$ cat src/rtl/instr_fetch_pkg.sv
// Shared encodings for the instruction fetch stage: FSM states, PCSrc selects,
// fault causes and the NOP word presented before the first fetch completes.
package instr_fetch_pkg;

  typedef enum logic [2:0] {
    ST_IDLE  = 3'd0,
    ST_REQ   = 3'd1,
    ST_WAIT  = 3'd2,
    ST_EXEC  = 3'd3,
    ST_FAULT = 3'd4
  } fetch_state_e;

  typedef enum logic [1:0] {
    PCSRC_PLUS4  = 2'b00,
    PCSRC_TARGET = 2'b01,
    PCSRC_JALR   = 2'b10,
    PCSRC_RSVD   = 2'b11
  } pcsrc_e;

  typedef enum logic [1:0] {
    CAUSE_NONE     = 2'b00,
    CAUSE_MISALIGN = 2'b01,
    CAUSE_BUSERR   = 2'b10,
    CAUSE_TIMEOUT  = 2'b11
  } fault_cause_e;

  localparam logic [31:0] NOP_INSTR = 32'h0000_0013;

  function automatic logic is_misaligned(input logic [31:0] addr);
    return addr[1:0] != 2'b00;
  endfunction

endpackage

$ cat src/rtl/instr_fetch_pc_next_sel.sv
// Combinational next-PC selection plus word-alignment check; kept separate so a
// later pipelined front end can reuse it unchanged.
module instr_fetch_pc_next_sel
  import instr_fetch_pkg::*;
(
  input  logic [31:0] pc_i,
  input  logic [1:0]  pcsrc_i,
  input  logic [31:0] pc_target_i,
  input  logic [31:0] alu_result_i,
  output logic [31:0] next_pc_o,
  output logic        misaligned_o
);

  always_comb begin
    next_pc_o = pc_i + 32'd4;
    case (pcsrc_i)
      PCSRC_TARGET: next_pc_o = pc_target_i;
      // jalr clears bit 0 of rs1+imm; bit 1 may still leave the target misaligned
      PCSRC_JALR:   next_pc_o = alu_result_i & ~32'd1;
      default:      next_pc_o = pc_i + 32'd4;
    endcase
    misaligned_o = is_misaligned(next_pc_o);
  end

endmodule

$ cat src/rtl/instr_fetch.sv
// RV32I fetch stage: owns the PC, fetches over a req/gnt/rvalid bus with wait
// states, holds each instruction for one execute slot and traps fetch faults.
module instr_fetch
  import instr_fetch_pkg::*;
#(
  parameter logic [31:0] RESET_PC       = 32'h0000_0000,
  parameter int unsigned TIMEOUT_CYCLES = 255
)(
  input  logic        clk,
  input  logic        rst_n,
  input  logic [1:0]  PCSrc,
  input  logic [31:0] pc_target,
  input  logic [31:0] alu_result,
  input  logic        stall_i,
  output logic        imem_req,
  output logic [31:0] imem_addr,
  input  logic        imem_gnt,
  input  logic        imem_rvalid,
  input  logic [31:0] imem_rdata,
  input  logic        imem_err,
  output logic [31:0] instr,
  output logic [31:0] pc,
  output logic [31:0] pc_plus4,
  output logic        instr_valid,
  output logic        fetch_fault,
  output logic [1:0]  fault_cause
);

  localparam logic [7:0] TMO_LAST = 8'(TIMEOUT_CYCLES - 1);

  fetch_state_e state_q;
  logic [31:0]  pc_q;
  logic [31:0]  instr_q;
  logic         instr_valid_q;
  logic         fault_q;
  logic [1:0]   cause_q;
  logic [7:0]   tmo_cnt_q;

  logic [31:0]  next_pc_d;
  logic         next_misaligned_d;

  instr_fetch_pc_next_sel u_pc_next_sel (
    .pc_i         (pc_q),
    .pcsrc_i      (PCSrc),
    .pc_target_i  (pc_target),
    .alu_result_i (alu_result),
    .next_pc_o    (next_pc_d),
    .misaligned_o (next_misaligned_d)
  );

  always_ff @(posedge clk or negedge rst_n) begin
    if (!rst_n) begin
      state_q       <= ST_IDLE;
      pc_q          <= RESET_PC;
      instr_q       <= NOP_INSTR;
      instr_valid_q <= 1'b0;
      fault_q       <= 1'b0;
      cause_q       <= CAUSE_NONE;
      tmo_cnt_q     <= '0;
    end else begin
      case (state_q)
        ST_IDLE: state_q <= ST_REQ;

        ST_REQ: begin
          if (imem_gnt) begin
            tmo_cnt_q <= '0;
            state_q   <= ST_WAIT;
          end
        end

        ST_WAIT: begin
          tmo_cnt_q <= tmo_cnt_q + 8'd1;
          // data arriving on the last permitted cycle takes priority over the timeout
          if (imem_rvalid) begin
            if (imem_err) begin
              fault_q <= 1'b1;
              cause_q <= CAUSE_BUSERR;
              state_q <= ST_FAULT;
            end else begin
              instr_q       <= imem_rdata;
              instr_valid_q <= 1'b1;
              state_q       <= ST_EXEC;
            end
          end else if (tmo_cnt_q == TMO_LAST) begin
            fault_q <= 1'b1;
            cause_q <= CAUSE_TIMEOUT;
            state_q <= ST_FAULT;
          end
        end

        ST_EXEC: begin
          if (!stall_i) begin
            pc_q          <= next_pc_d;
            instr_valid_q <= 1'b0;
            if (next_misaligned_d) begin
              fault_q <= 1'b1;
              cause_q <= CAUSE_MISALIGN;
              state_q <= ST_FAULT;
            end else begin
              state_q <= ST_REQ;
            end
          end
        end

        ST_FAULT: state_q <= ST_FAULT;

        default: state_q <= ST_IDLE;
      endcase
    end
  end

  assign imem_req    = (state_q == ST_REQ);
  assign imem_addr   = pc_q;
  assign pc_plus4    = pc_q + 32'd4;
  assign pc          = pc_q;
  assign instr       = instr_q;
  assign instr_valid = instr_valid_q;
  assign fetch_fault = fault_q;
  assign fault_cause = cause_q;

endmodule

$ cat config.mk
export PLATFORM = ihp-sg13g2
export DESIGN_NAME = instr_fetch
export DESIGN_NICKNAME = d
export VERILOG_FILES = /design/src/rtl/instr_fetch_pkg.sv /design/src/rtl/instr_fetch_pc_next_sel.sv /design/src/rtl/instr_fetch.sv
export SDC_FILE = /design/constraint.sdc
export NUM_CORES = 1
export LEC_CHECK = 0
export BUFFER_PORTS_ARGS = -buffer_cell sg13g2_buf_2
export CORE_MARGIN = 20
export CORE_UTILIZATION = 50
export CTS_CLUSTER_DIAMETER = 200
export DETAILED_ROUTE_END_ITERATION = 16
export PLACE_DENSITY = 0.82
export SYNTH_ARGS = -nofsm -noshare
export SYNTH_HDL_FRONTEND = slang
export SYNTH_SLANG_ARGS = --single-unit
$ cat constraint.sdc
create_clock -name clk -period 1.4 [get_ports clk]
set_input_delay 0.14 -clock clk [delete_from_list [all_inputs] [get_ports clk]]
set_output_delay 0.14 -clock clk [all_outputs]
set_load 0.02 [all_outputs]
$ cat ihp-sg13g2_excerpts/config.mk
# Excerpt of ihp-sg13g2/config.mk
# The design's config.mk overrides what is set with ?=.
export DONT_USE_CELLS += \
sg13g2_lgcp_1 \
sg13g2_sighold \
sg13g2_slgcp_1 \
sg13g2_dfrbp_2
export MIN_ROUTING_LAYER    ?= Metal2
export MAX_ROUTING_LAYER    ?= Metal5
$ cat ihp-sg13g2_excerpts/tech.lef
# Excerpt of ihp-sg13g2/lef/sg13g2_tech.lef
LAYER Metal2
  TYPE ROUTING ;
  DIRECTION VERTICAL ;
  PITCH 0.48 ;
  WIDTH 0.20 ;
END Metal2
LAYER Metal3
  TYPE ROUTING ;
  DIRECTION HORIZONTAL ;
  PITCH 0.42 ;
  WIDTH 0.20 ;
END Metal3
LAYER Metal4
  TYPE ROUTING ;
  DIRECTION VERTICAL ;
  PITCH 0.48 ;
  WIDTH 0.20 ;
END Metal4
LAYER Metal5
  TYPE ROUTING ;
  DIRECTION HORIZONTAL ;
  PITCH 0.42 ;
  WIDTH 0.20 ;
END Metal5
# Excerpt of ihp-sg13g2/lef/sg13g2_stdcell.lef
SITE CoreSite
  CLASS CORE ;
  SIZE 0.48 BY 3.78 ;
END CoreSite
$ cat ihp-sg13g2_excerpts/setRC.tcl
# Excerpt of ihp-sg13g2/setRC.tcl
# Resistance in kohm and capacitance in pF, per um of wire. Final timing uses extracted values instead.
set_layer_rc -layer Metal2 -resistance 2.53519E-03 -capacitance 1.69121E-04
set_layer_rc -layer Metal3 -resistance 1.54329E-03 -capacitance 1.82832E-04
set_layer_rc -layer Metal4 -resistance 6.31424E-04 -capacitance 1.66454E-04
set_layer_rc -layer Metal5 -resistance 6.84051E-04 -capacitance 8.57431E-05
set_wire_rc -signal -resistance 2.07259E-03 -capacitance 1.73072E-04
set_wire_rc -clock -resistance 2.48603E-03 -capacitance 1.44812E-04
$ cat ihp-sg13g2_excerpts/cells.lib
/* Parts of the Liberty data used for synthesis and timing (excerpt, values as in the source).
   Cells: for some kinds of gate, the type with the most total area after synthesis of run 1. Some
   cells of the worst setup path after synthesis of run 1 are included. Some of that path's arcs
   have their delay table, with only the index points near the path's slews and loads. Of an arc's
   conditions, only those that set its delay on the path are kept. Further tables are examples, with
   their first few index points only. Everything else is left out. */
/* ihp-sg13g2/lib/sg13g2_stdcell_typ_1p20V_25C.lib */
library (sg13g2_stdcell_typ_1p20V_25C) {
  delay_model : table_lookup;
  capacitive_load_unit (1,pf);
  leakage_power_unit : "1pW";
  time_unit : "1ns";
  voltage_unit : "1V";
  input_threshold_pct_fall : 50;
  input_threshold_pct_rise : 50;
  nom_temperature : 25;
  nom_voltage : 1.2;
  output_threshold_pct_fall : 50;
  output_threshold_pct_rise : 50;
  slew_lower_threshold_pct_fall : 20;
  slew_lower_threshold_pct_rise : 20;
  slew_upper_threshold_pct_fall : 80;
  slew_upper_threshold_pct_rise : 80;
  operating_conditions (sg13g2_stdcell_typ_1p20V_25C) {
    process : 1;
    temperature : 25;
    voltage : 1.2;
  }
  power_lut_template (POWER_7x7ds1) {
    variable_1 : input_transition_time;
    variable_2 : total_output_net_capacitance;
  }
  lu_table_template (TIMING_DELAY_7x7ds1) {
    variable_1 : input_net_transition;
    variable_2 : total_output_net_capacitance;
  }
  power_lut_template (passive_POWER_7x1ds1) {
    variable_1 : input_transition_time;
  }
  cell (sg13g2_and4_1) {
    area : 14.5152;
    pin (X) {
      direction : "output";
      function : "(A*B*C*D)";
      timing () {
        related_pin : "B";
        timing_sense : positive_unate;
        timing_type : combinational;
        cell_rise (TIMING_DELAY_7x7ds1) {
          index_1 ("0.0186, 0.0966, 0.174");
          index_2 ("0.001, 0.0234");
          values ( \
            "0.127583, 0.210797", \
            "0.157046, 0.240545", \
            "0.18056, 0.26552" \
          );
        }
      }
    }
    pin (A) {
      direction : "input";
      capacitance : 0.00236977;
    }
    pin (B) {
      direction : "input";
      capacitance : 0.00249579;
    }
    pin (C) {
      direction : "input";
      capacitance : 0.00249119;
    }
    pin (D) {
      direction : "input";
      capacitance : 0.00249915;
    }
  }
  cell (sg13g2_buf_1) {
    area : 7.2576;
    cell_leakage_power : 110.317;
    pin (X) {
      direction : "output";
      function : "A";
    }
    pin (A) {
      direction : "input";
      capacitance : 0.00226339;
    }
  }
  cell (sg13g2_buf_8) {
    area : 23.5872;
    pin (X) {
      direction : "output";
      function : "A";
      timing () {
        related_pin : "A";
        timing_sense : positive_unate;
        timing_type : combinational;
        cell_rise (TIMING_DELAY_7x7ds1) {
          index_1 ("0.0966, 0.174");
          index_2 ("0.001, 0.1872");
          values ( \
            "0.0936785, 0.167695", \
            "0.118276, 0.194256" \
          );
        }
      }
    }
    pin (A) {
      direction : "input";
      capacitance : 0.00856578;
    }
  }
  cell (sg13g2_dfrbpq_1) {
    area : 48.9888;
    cell_leakage_power : 510.516;
    pin (Q) {
      direction : "output";
      function : "IQ";
      timing () {
        related_pin : "CLK";
        timing_sense : non_unate;
        timing_type : rising_edge;
        cell_rise (TIMING_DELAY_7x7ds1) {
          index_1 ("0.0186, 0.0966");
          index_2 ("0.001, 0.0234, 0.039, 0.0648");
          values ( \
            "0.156312, 0.221556, 0.264872, 0.336742", \
            "0.193883, 0.259702, 0.303134, 0.374646" \
          );
        }
      }
    }
    pin (CLK) {
      direction : "input";
      capacitance : 0.00276968;
      internal_power () {
        rise_power (passive_POWER_7x1ds1) {
          index_1 ("0.0186, 0.0966, 0.174");
          values ( \
            "0.0110468, 0.0106605, 0.0106869" \
          );
        }
      }
    }
    pin (D) {
      direction : "input";
      capacitance : 0.00141962;
    }
    pin (RESET_B) {
      direction : "input";
      capacitance : 0.00508666;
    }
    ff (IQ,IQN) {
      clear : "RESET_B'";
      clocked_on : "CLK";
      next_state : "D";
    }
  }
  cell (sg13g2_mux2_1) {
    area : 18.144;
    cell_leakage_power : 246.339;
    pin (X) {
      direction : "output";
      function : "(!S*A0)+(S*A1)";
      internal_power () {
        related_pin : "S";
        rise_power (POWER_7x7ds1) {
          index_1 ("0.0186, 0.0966, 0.174");
          index_2 ("0.001, 0.0234, 0.039");
          values ( \
            "0.00907677, 0.00945737, 0.00948487", \
            "0.00898543, 0.00934673, 0.00940513", \
            "0.00895423, 0.00924473, 0.00930633" \
          );
        }
      }
    }
    pin (A0) {
      direction : "input";
      capacitance : 0.00278055;
    }
    pin (A1) {
      direction : "input";
      capacitance : 0.00288461;
    }
    pin (S) {
      direction : "input";
      capacitance : 0.00505031;
    }
  }
  cell (sg13g2_nand4_1) {
    area : 10.8864;
    pin (Y) {
      direction : "output";
      function : "!(A*B*C*D)";
      timing () {
        related_pin : "D";
        timing_sense : negative_unate;
        timing_type : combinational;
        cell_fall (TIMING_DELAY_7x7ds1) {
          index_1 ("0.0186, 0.0966");
          index_2 ("0.001, 0.0234");
          values ( \
            "0.0829563, 0.26089", \
            "0.108794, 0.289985" \
          );
        }
      }
    }
    pin (A) {
      direction : "input";
      capacitance : 0.00287103;
    }
    pin (B) {
      direction : "input";
      capacitance : 0.00301034;
    }
    pin (C) {
      direction : "input";
      capacitance : 0.00302907;
    }
    pin (D) {
      direction : "input";
      capacitance : 0.00299934;
    }
  }
  cell (sg13g2_o21ai_1) {
    area : 9.072;
    cell_leakage_power : 126.64;
    pin (Y) {
      direction : "output";
      function : "!((A1+A2)*B1)";
    }
    pin (A1) {
      direction : "input";
      capacitance : 0.00337155;
    }
    pin (A2) {
      direction : "input";
      capacitance : 0.0033406;
    }
    pin (B1) {
      direction : "input";
      capacitance : 0.00320963;
    }
  }
  cell (sg13g2_xor2_1) {
    area : 14.5152;
    pin (X) {
      direction : "output";
      function : "(A^B)";
      timing () {
        related_pin : "B";
        timing_sense : positive_unate;
        timing_type : combinational;
        when : "!A";
        cell_rise (TIMING_DELAY_7x7ds1) {
          index_1 ("0.0966, 0.174, 0.3294");
          index_2 ("0.001, 0.0234");
          values ( \
            "0.106176, 0.236836", \
            "0.127468, 0.258204", \
            "0.158904, 0.289961" \
          );
        }
      }
    }
    pin (A) {
      direction : "input";
      capacitance : 0.00574527;
    }
    pin (B) {
      direction : "input";
      capacitance : 0.00513561;
    }
  }
}
# Use of the excerpt's cells after synthesis of run 1
[synth_cell_usage]
columns = ["cell", "count", "total_area_um2"]
rows = [
  ["dfrbpq_1", 79, 3870.1],
  ["mux2_1", 36, 653.2],
  ["o21ai_1", 54, 489.9],
  ["buf_1", 66, 479.0],
  ["nand4_1", 17, 185.1],
  ["buf_8", 7, 165.1],
  ["xor2_1", 9, 130.6],
  ["and4_1", 5, 72.6],
  ["types not in the excerpt (22)", 302, 2954.8],
  ["all cells", 575, 9000.4],
]

# Cell delays on the worst setup path before layout of run 1
# No wires, ideal clock.
[synth_launch]
kind = "reg2out"
launch_clock_arrival_ns = 0.0000
[synth_path_arcs]
columns = ["cell", "pins", "edge_in_out", "in_slew_ns", "output_load_pF", "arc_delay_ns"]
rows = [
  ["dfrbpq_1", "CLK -> Q", "rise -> rise", 0.0000, 0.0310, 0.2336],
  ["buf_8", "A -> X", "rise -> rise", 0.1336, 0.0259, 0.1155],
  ["and4_1", "B -> X", "rise -> rise", 0.0317, 0.0039, 0.1432],
  ["buf_4", "A -> X", "rise -> rise", 0.0438, 0.0269, 0.1056],
  ["nand4_1", "D -> Y", "rise -> fall", 0.0446, 0.0036, 0.1119],
  ["buf_4", "A -> X", "fall -> fall", 0.0940, 0.0204, 0.1122],
  ["nor4_1", "C -> Y", "fall -> rise", 0.0328, 0.0104, 0.2140],
  ["xor2_1", "B -> X", "rise -> rise", 0.2352, 0.0200, 0.2508],
]
[synth_capture]
t_arrival_ns = 1.2868
required_ns = 1.2600
setup_slack_ns = -0.0268

==> run metrics, run 1 <==
status=complete, but fails checks; failing checks=max-fanout violations, negative setup slack; Worst path most repeated cell=buf_2; max-fanout violation count=1; Ports=237; Slew Limit Headroom=89.1%; # diodes=0; number of routed nets with antenna violations=0; WHS Endpoint=instr[6]$_DFFE_PN0P_; Syn Nets=679; MaxCap Viol Count=0; CP arrival=1.52 ns; Synth Register Bits=79; initial antenna violation count=0; Mean Syn Cell Area=15.7 µm²; Detailed Place HPWL=20700 µm; CP peak stage delay=0.21 ns; Mapped Area=0.00900 mm²; port buffer count=235; RSZ-0062 raised after global routing=true; worst clock skew=0.00741 ns; Hold Path Class=in -> reg; Leak=381 nW; Reg clk slew, reported paths=0.04 ns; Worst Path Max Fanout=6; Synth cell types=30; Layout area overhead=43.9%; first-pass GRT wire length=41900 µm; CTS max path bufs=2; initial DRC count=418; nets@finish=1046; vias=5881; Skew-Pair Late Insertion Delay=0.33 ns; Req. time, crit path=1.26 ns; Hold Path Cell Cnt=2; CTS tree=done; largest net degree at the start of global routing=17; share of total power in sequential cells=43.3%; WL final=29500 µm; critical path class=reg -> out; Gate power share=41.9%; Buf+Inv Stages, Crit Path=3; Tap Cells=0; NetSw=3.88 mW; vias per cell=6.16; Initial Utilization=52.3%; Worst IR Drop VDD=7.89 mV; vias in the first global route=5647; Sw Share=35.1%; clock share of power=14.8%; number of CTS-inserted buffers=17; DRC Markers=0; critical path cell sequence=and4_2, nand4_1, buf_2, nor4_2, buf_1, xnor2_1, buf_2; routed len/inst=30.9 µm; Metal2 WL=14800 µm; pwr dens=855 mW/mm²; worst r2r path cells=10; r2r startpoint=imem_addr[4]$_DFFE_PN0P_; root buffer cell=buf_4; count of final max-slew check failures=0; die width=174 µm; Critical Path Sink Type=output port; GRT overflow=0; Post-Synthesis Cells=575; GRT Overall Usage=12.1%; Fin Hold WS=0.0258 ns; critical path's top delay family=simple AND/OR/NAND/NOR gates; Critical Path Start Type=flip-flop; Metal3 routed WL=12700 µm; # setup viols final=28; hold path start=imem_rdata[6]; P_int=7.19 mW; TritonRoute pass-1 iters=5; number of fill cells=700; final hold vios=0; Syn. warnings=1; Final min period=1.66 ns; Max Fclk=602 MHz; setup ws final=-0.261 ns; Metal4 WL post-DR=1940 µm; Placeable Area=0.0172 mm²; actual slew at the worst max-slew pin=0.273 ns; Seq/Total Area, Yosys=43.0%; Die Ht=174 µm; # clock sinks=79; Final Wtd Congestion=0.616; slowest CP cell=and4_2; share of layout cells above drive strength 1=34.2%; total power=11.1 mW; die area=0.0303 mm²; Row Count=34; Period Utilization, post-route=119%; H-Tree Depth=4; r2r setup slk=-0.09 ns; capturing point of the worst reg2reg path=imem_addr[29]$_DFFE_PN0P_
what timing repair did:
| item | CTS | global route |
|---|---|---|
| hold buffers | 23 | 7 |
| resized for setup | 34 | 28 |
| pin swaps | 27 | 29 |
| setup buffers | 48 | 30 |
| hold endpoints to repair | 23 | 7 |
| setup endpoints to repair | 24 | 48 |
layout make-up:
| class | count | area [µm²] | area share, % |
|---|---|---|---|
| multi-input combinational | 381 | 4290 | 33.1 |
| timing repair buffer | 437 | 4130 | 31.9 |
| sequential | 79 | 3890 | 30.0 |
| clock buffer | 31 | 494 | 3.81 |
| inverter | 26 | 142 | 1.09 |
| clock inverter | 1 | 5.44 | 0.0420 |
kinds of logic (layout without fill, tap and decap cells):
| kind of cell | Yosys count | count (layout) | share of synthesized area [%] |
|---|---|---|---|
| XOR/XNOR | 32 | 32 | 5.16 |
| buffers and inverters | 115 | 495 | 10.7 |
| AND/OR/NAND/NOR | 177 | 177 | 18.5 |
| multiplexers | 36 | 36 | 7.26 |
| flip-flops | 79 | 79 | 43.0 |
| AO/OA/AOI/OAI | 136 | 136 | 15.4 |
cell usage in the layout, fill, tap and decap left out, drive strengths merged, types with 15 or more instances in the layout:
cell type      n
and2          15
nand2         32
nor2          31
dfrbpq        79
a21oi         35
o21ai         54
buf          438
dlygate4sd3   30
mux2          36
nand3         24
inv           27
a22oi         23
xnor2         23
nand4         17
through the flow:
stage	std cells	util, %	instance area [µm²]	setup TNS (ns)	worst slack (ns)
2_1_floorplan	575	-	9020	0	0.00405
3_3_place_gp	822	64.8	11200	0	0.0878
3_5_place_dp	822	64.8	11200	0	0.0554
4_1_cts	925	72.7	12500	-3.17	-0.254
5_1_grt	955	75.3	13000	-6.83	-0.342
6_report	955	75.3	13000	-4.15	-0.261
worst reg2reg max path, stage delays in order (launching register included):
cell	delay [ns]
dfrbpq_2	0.20
nand4_1	0.15
buf_4	0.13
nor4_2	0.18
buf_2	0.14
buf_1	0.08
buf_1	0.07
buf_2	0.07
and3_1	0.15
a221oi_1	0.08
o21ai_1	0.11
power groups by stage:
stage | Combinational [mW] | Clock, mW | Sequential, mW
after CTS | 4.42 | 1.61 | 4.74
after detailed placement | 4.24 | 0 | 4.75
after floorplan | 2.21 | 0 | 5.13
final | 4.63 | 1.64 | 4.80
after global placement | 4.17 | 0 | 4.70
after global routing | 4.93 | 1.74 | 4.87
worst max path at each step:
stage	from	endpoint	cells past startpoint
detailed placement	imem_addr[12]$_DFFE_PN0P_	pc_plus4[28]	7
CTS	imem_addr[3]$_DFFE_PN0P_	pc_plus4[28]	7
floorplan	imem_addr[16]$_DFFE_PN0P_	imem_addr[31]$_DFFE_PN0P_	8
global route	imem_addr[5]$_DFFE_PN0P_	pc_plus4[27]	7
finish	imem_addr[4]$_DFFE_PN0P_	pc_plus4[27]	7
global placement	imem_addr[4]$_DFFE_PN0P_	pc_plus4[20]	7
flip-flops by register name (all words and copies together) (netlist names):
register     flops
imem_addr       32
instr           32
tmo_cnt_q        8
state_q          3
fault_cause      2
fetch_fault      1
instr_valid      1
synth_stat cells (all sizes together):
cell type / count / area share, %
or2: 1 / 0.10
nand4: 17 / 2.1
a21oi: 35 / 3.5
and3: 3 / 0.42
mux2: 36 / 7.3
xnor2: 23 / 3.7
buf: 89 / 9.1
nor3: 10 / 1.1
and2: 15 / 1.5
and4: 5 / 0.81
a22oi: 23 / 2.8
nand3b: 6 / 0.85
or4: 4 / 0.65
nand2b: 9 / 0.91
xor2: 9 / 1.5
inv: 26 / 1.6
a221oi: 12 / 1.9
dfrbpq: 79 / 43
nand2: 32 / 2.6
nor4: 12 / 1.8
nand3: 24 / 2.4
o21ai: 54 / 5.4
a21o: 12 / 1.7
nor2b: 8 / 0.81
nor2: 31 / 2.5
layer usage:
| metal | up-vias | global-route usage (%) | share of wire, % |
|---|---|---|---|
| Metal5 | - | 0 | 0.031 |
| Metal4 | 2 | 0.414 | 6.6 |
| Metal3 | 324 | 18.6 | 43 |
| Metal2 | 2753 | 30.9 | 50 |
| Metal1 | 2802 | - | - |
(Power assumes the default switching activity.)
==> run 2: changes to the inputs <==
Settings changed: CORE_UTILIZATION 50 to 51, CTS_BUF_LIST set to sg13g2_buf_8, PLACE_DENSITY 0.82 to 0.92.
==> run 2 against run 1 <==
  * The flow still finishes with violations (max-fanout violations, negative setup slack)
  * Critical endpoint is now pc_plus4[17]
  * Hold slack better by 0.030 ns
  * Total power fell by 3.0%
  * Highest routed layer unchanged
  * First-iteration DRC count decreased by 6.0%
  * Final area shrank 5.8%
  * Critical path depth grew 2
  * Sequential power is 1% lower
==> run metrics, run 2 (synthesized netlist as in run 1, its figures left out) <==
Worst path most repeated cell=buf_2; port buffer count=235 (unchanged); worst clock skew=0.00502 ns (-0.00239 ns); DP Cell Count=819 (-0.36%); WL final=26600 µm (-9.9%); Worst Path Max Fanout=4 (-2); Final min period=1.58 ns (-0.0853 ns); actual slew at the worst max-slew pin=0.279 ns (+0.00547 ns); Req. time, crit path=1.26 ns (about the same); Ports=237 (unchanged); GRT Overall Usage=11.3% (-0.80 points); initial antenna violation count=0 (unchanged); max-fanout violation count=1 (unchanged); Leak=404 nW (+5.8%); number of routed nets with antenna violations=0 (unchanged); Die Ht=173 µm (-0.76%); dpl cell area=0.0111 mm² (-0.37%); Critical Path Start Type=flip-flop; Placeable Area=0.0170 mm² (-1.1%); count of final max-slew check failures=0 (unchanged); Final Wtd Congestion=0.653 (+6.0%); final setup TNS=-1.64 ns (+2.51 ns); final std cells w/o fill=900 (-5.8%); DRC Markers=0 (unchanged); RSZ-0062 raised after global routing=true; GRT overflow=0 (unchanged); # diodes=0 (unchanged); Max Fclk=635 MHz (+5.4%); nets@finish=993 (-5.1%); CP peak stage delay=0.19 ns (-0.02 ns); MaxCap Viol Count=0 (unchanged); Row Count=34 (unchanged); critical path cell sequence=buf_2, buf_8, nand4_1, buf_2, nor4_2, buf_2, nand2_2, xnor2_1, buf_2; total power=10.7 mW (-3.0%); Period Utilization, post-route=113% (-6.1 points); # setup viols final=23 (-18%); Initial Utilization=52.9% (+0.57 points); largest net degree at the start of global routing=17 (unchanged); critical path class=reg -> out; Layout area overhead=35.5%; root buffer cell=buf_8; Tap Cells=0 (unchanged); Critical Path Sink Type=output port; vias in the first global route=5342 (-5.4%); Worst IR Drop VDD=11.2 mV (+42%); die area=0.0299 mm² (-1.5%); pwr dens=880 mW/mm² (+3.0%); number of CTS-inserted buffers=17 (unchanged); Skew-Pair Late Insertion Delay=0.23 ns (-0.10 ns); leading cell type in the layout, fill and taps excluded=buf_2; # clock sinks=79 (unchanged); vias=5571 (-5.3%); Detailed Place HPWL=21000 µm (+1.2%); Slew Limit Headroom=88.9% (-0.22 points); status=complete, but fails checks; CTS max path bufs=2 (unchanged); initial DRC count=393 (-6.0%); CTS tree=done; first-pass GRT wire length=38900 µm (-7.1%); TritonRoute pass-1 iters=5 (unchanged); Final Util=71.7% (-3.6 points); failing checks=max-fanout violations, negative setup slack; Reg clk slew, reported paths=0.03 ns (about the same); die width=173 µm (-0.76%); slowest CP cell=dfrbpq_2; H-Tree Depth=4 (unchanged); Hold Path Class=in -> reg; setup ws final=-0.176 ns (+0.0853 ns); Final Cell Area=0.0122 mm² (-5.8%); share of layout cells above drive strength 1=35.7% (+1.4 points); CP arrival=1.44 ns (-0.08 ns); routed len/inst=29.5 µm (-4.4%); vias per cell=6.19 (+0.52%); most frequent cells in the layout=262 x buf_2, 109 x buf_1, 70 x dfrbpq_1, 54 x o21ai_1, 39 x inv_1; final hold vios=0 (unchanged)
-- run 2: final timing paths --
kind                            slack (ns)  cells after the start                         to                 startpoint
worst max-delay path                 -0.18                      9               pc_plus4[17]  imem_addr[12]$_DFFE_PN0P_
worst max register to register       -0.03                     10  imem_addr[17]$_DFFE_PN0P_  imem_addr[12]$_DFFE_PN0P_
worst min register to register        0.29                      1    fetch_fault$_DFFE_PN0P_    fetch_fault$_DFFE_PN0P_
max in group asynchronous             0.81                      3  imem_addr[17]$_DFFE_PN0P_                      rst_n
worst min-delay path                  0.06                      2       instr[0]$_DFFE_PN1P_              imem_rdata[0]
min in group asynchronous             0.12                      1  imem_addr[11]$_DFFE_PN0P_                      rst_n
-- run 2: layout make-up --
cell class                      instances  area, µm²
Fill cell                             743       4830
Timing Repair Buffer                  384       3450
Clock buffer                           17        401
Sequential cell                        79       3890
Clock inverter                         13       70.8
Multi-Input combinational cell        381       4250
Inverter                               26        142
-- run 2: per-layer routing --
metal	wire length, µm	track usage (%)	vias up
Metal5	9	0	-
Metal4	1570	0.391	2
Metal3	12000	17.8	276
Metal2	13000	28.3	2610
Metal1	-	-	2683
-- run 2: where the power goes --
| part | total (mW) | internal, mW | switching, mW |
|---|---|---|---|
| Combinational | 4.47 | 1.83 | 2.64 |
| Sequential | 4.74 | 4.30 | 0.446 |
| Clock | 1.53 | 0.911 | 0.617 |
-- run 2: repair_timing --
item	CTS	global route
endpoints found under the hold margin	0	0
gates resized for setup	23	27
pin swaps	25	27
gates cloned	0	0
endpoints found under the setup margin	24	31
setup buffers	28	26
hold buffers	0	0
-- run 2: per-stage QoR --
stage	hold slack, ns	worst slack (ns)
6_report	0.0556	-0.176
2_1_floorplan	0.212	0.00405
3_5_place_dp	0.278	0.00827
3_3_place_gp	0.279	0.0829
5_1_grt	0.0449	-0.233
4_1_cts	0.0424	-0.0820
-- run 2: worst max-delay path, delay by kind of cell, from the launching register on --
| kind | cells | cell delay (ns) |
|---|---|---|
| xor+xnor | 1 | 0.11 |
| simple gates | 3 | 0.37 |
| flops | 1 | 0.19 |
| buf+inv | 5 | 0.55 |
==> run 3: changes to the inputs <==
Settings changed: SETUP_SLACK_MARGIN set to 0.2.
==> run 3 against run 2 <==
  * The run still ends with max-fanout violations, negative setup slack unresolved
  * Sequential power rose by 1%
  * Global-route usage rose by 1.0 points
  * Clock skew fell by 0.0014 ns
  * Critical path depth fell by 1
  * Non-clock buffer count rose by 29
  * Flip-flop and latch count did not move
  * Sequential share of layout area fell by 0.93 points
  * Cell count rose by 3.2%
  * Maximum frequency fell by 2.0%
  * Total power rose by 3.2%
  * Combinational power rose by 5.6%
  * Final area rose by 3.6%
  * Critical path type unchanged
  * Largest cell class unchanged
==> run metrics, run 3 (synthesized netlist as in run 1, its figures left out) <==
NetSw=3.94 mW (+6.4%); final setup TNS=-3.41 ns (-1.76 ns); Worst Path Max Fanout=3 (-1); number of routed nets with antenna violations=0 (unchanged); number of fill cells=683 (-8.1%); first-pass GRT wire length=41900 µm (+7.8%); WHS Endpoint=instr[0]$_DFFE_PN1P_; vias in the first global route=5586 (+4.6%); most frequent cells in the layout=271 x buf_2, 122 x buf_1, 57 x dfrbpq_1, 54 x o21ai_1, 39 x inv_1; Final Cell Area=0.0126 mm² (+3.6%); r2r startpoint=imem_addr[4]$_DFFE_PN0P_; leading cell type in the layout, fill and taps excluded=buf_2; share of total power in sequential cells=43.2% (-1.0 points); # setup viols final=29 (+26%); total power=11.1 mW (+3.2%); hold path start=imem_rdata[0]; Slew Limit Headroom=89.5% (+0.60 points); final std cells w/o fill=929 (+3.2%); Placeable Area=0.0170 mm² (unchanged); Die Ht=173 µm (unchanged); pwr dens=877 mW/mm² (-0.38%); nets@finish=1022 (+2.9%); WL final=30200 µm (+13%); CTS max path bufs=2 (unchanged); capturing point of the worst reg2reg path=imem_addr[26]$_DFFE_PN0P_; Reg clk slew, reported paths=0.03 ns (about the same); Period Utilization, post-route=115% (+2.3 points); FF+latch area=0.00391 mm² (+0.61%); DP Cell Count=815 (-0.49%); Sw Share=35.6% (+1.1 points); Critical Path Start Type=flip-flop; Detailed Place HPWL=21900 µm (+4.3%); dpl cell area=0.0111 mm² (-0.23%); max-fanout violation count=1 (unchanged); worst clock skew=0.00366 ns (-0.00136 ns); Gate power share=42.6% (+1.0 points); MaxCap Viol Count=0 (unchanged); Skew-Pair Late Insertion Delay=0.23 ns (about the same); final hold vios=0 (unchanged); Worst IR Drop VDD=14.9 mV (+33%); Final min period=1.61 ns (+0.0315 ns); Fin Hold WS=0.0448 ns (-0.0108 ns); vias=6062 (+8.8%); combined area of the multi-input logic cells=0.00436 mm² (+2.5%); port buffer count=235 (unchanged); routed len/inst=32.5 µm (+9.9%); root buffer cell=buf_8; largest net degree at the start of global routing=17 (unchanged); Row Count=34 (unchanged); # clock sinks=79 (unchanged); GRT Overall Usage=12.3% (+1.0 points); share of layout cells above drive strength 1=39.3% (+3.6 points); die width=173 µm (unchanged); Final Util=74.3% (+2.6 points); Critical Path Sink Type=output port; initial antenna violation count=0 (unchanged); Req. time, crit path=1.26 ns (about the same); Tap Cells=0 (unchanged); CTS tree=done; critical path class=reg -> out; Layout area overhead=40.5%; CP arrival=1.47 ns (+0.03 ns); Post-Place Setup Slack=-0.0352 ns (-0.0434 ns); TritonRoute pass-1 iters=4 (-1); failing checks=max-fanout violations, negative setup slack; worst r2r path cells=12 (+2); vias per cell=6.53 (+5.4%); setup ws final=-0.207 ns (-0.0315 ns); DRC Markers=0 (unchanged); status=complete, but fails checks; actual slew at the worst max-slew pin=0.264 ns (-0.0151 ns); Ports=237 (unchanged); Leak=386 nW (-4.3%); Initial Utilization=52.9% (unchanged); H-Tree Depth=4 (unchanged); Hold Path Class=in -> reg; die area=0.0299 mm² (unchanged); clock share of power=14.2% (about the same); RSZ-0062 raised after global routing=true; Max Fclk=622 MHz (-2.0%); GRT overflow=0 (unchanged); Final Wtd Congestion=0.645 (-1.1%); count of final max-slew check failures=0 (unchanged); P_int=7.14 mW (+1.6%); # diodes=0 (unchanged); number of CTS-inserted buffers=17 (unchanged); Hold Path Cell Cnt=2 (unchanged); initial DRC count=602 (+53%); r2r setup slk=-0.18 ns (-0.15 ns)
[run 3: changes by cell type in the layout (fill, tap and decap cells not counted), sizes merged]
| cell | before | now |
|---|---|---|
| buf | 401 | 430 |
[run 3: worst max-delay path: stages (launching register included)]
cell and delay [ns]:
dfrbpq_2 0.20, buf_1 0.07, nand4_1 0.13, buf_2 0.13
nor4_2 0.16, buf_2 0.14, nand3_1 0.16, xnor2_1 0.14
buf_2 0.12
[run 3: metal layers]
metal | up-vias | routed length (µm) | track usage [%]
Metal4 | 6 | 3150 | 1.11
Metal5 | - | 29 | 0
Metal2 | 2849 | 14600 | 32.0
Metal3 | 465 | 12400 | 18.1
Metal1 | 2742 | - | -
[run 3: worst max-delay path by stage]
stage,start,end,slack (ns)
after floorplan,imem_addr[3]$_DFFE_PN0P_,pc_plus4[28],0.05
after global placement,imem_addr[13]$_DFFE_PN0P_,pc_plus4[28],0.08
after detailed placement,imem_addr[5]$_DFFE_PN0P_,imem_addr[18]$_DFFE_PN0P_,-0.04
after CTS,imem_addr[2]$_DFFE_PN0P_,pc_plus4[28],-0.11
after global routing,imem_addr[5]$_DFFE_PN0P_,pc_plus4[30],-0.27
final,imem_addr[5]$_DFFE_PN0P_,pc_plus4[30],-0.21
[run 3: timing repair]
item | 4_1_cts | 5_1_grt
hold buffers | 0 | 0
pin swaps | 31 | 46
endpoints found under the setup margin | 62 | 71
gates resized for setup | 20 | 68
setup buffers | 52 | 32
[run 3: area by class of cell]
class                   count  share of cell area, %
multi-input cells         381                   34.5
flip-flops and latches     79                   30.9
repair buffers            413                   29.8
clock buffers              17                   3.17
inverters                  26                   1.12
clock inverters            13                  0.560
[run 3: power groups by stage]
stage	combinational, mW	sequential (mW)	clock, mW
floorplan	2.26	5.17	0
global route	5.02	4.85	1.67
detailed placement	4.26	4.80	0
finish	4.72	4.79	1.58
CTS	4.41	4.75	1.57
global placement	4.16	4.71	0
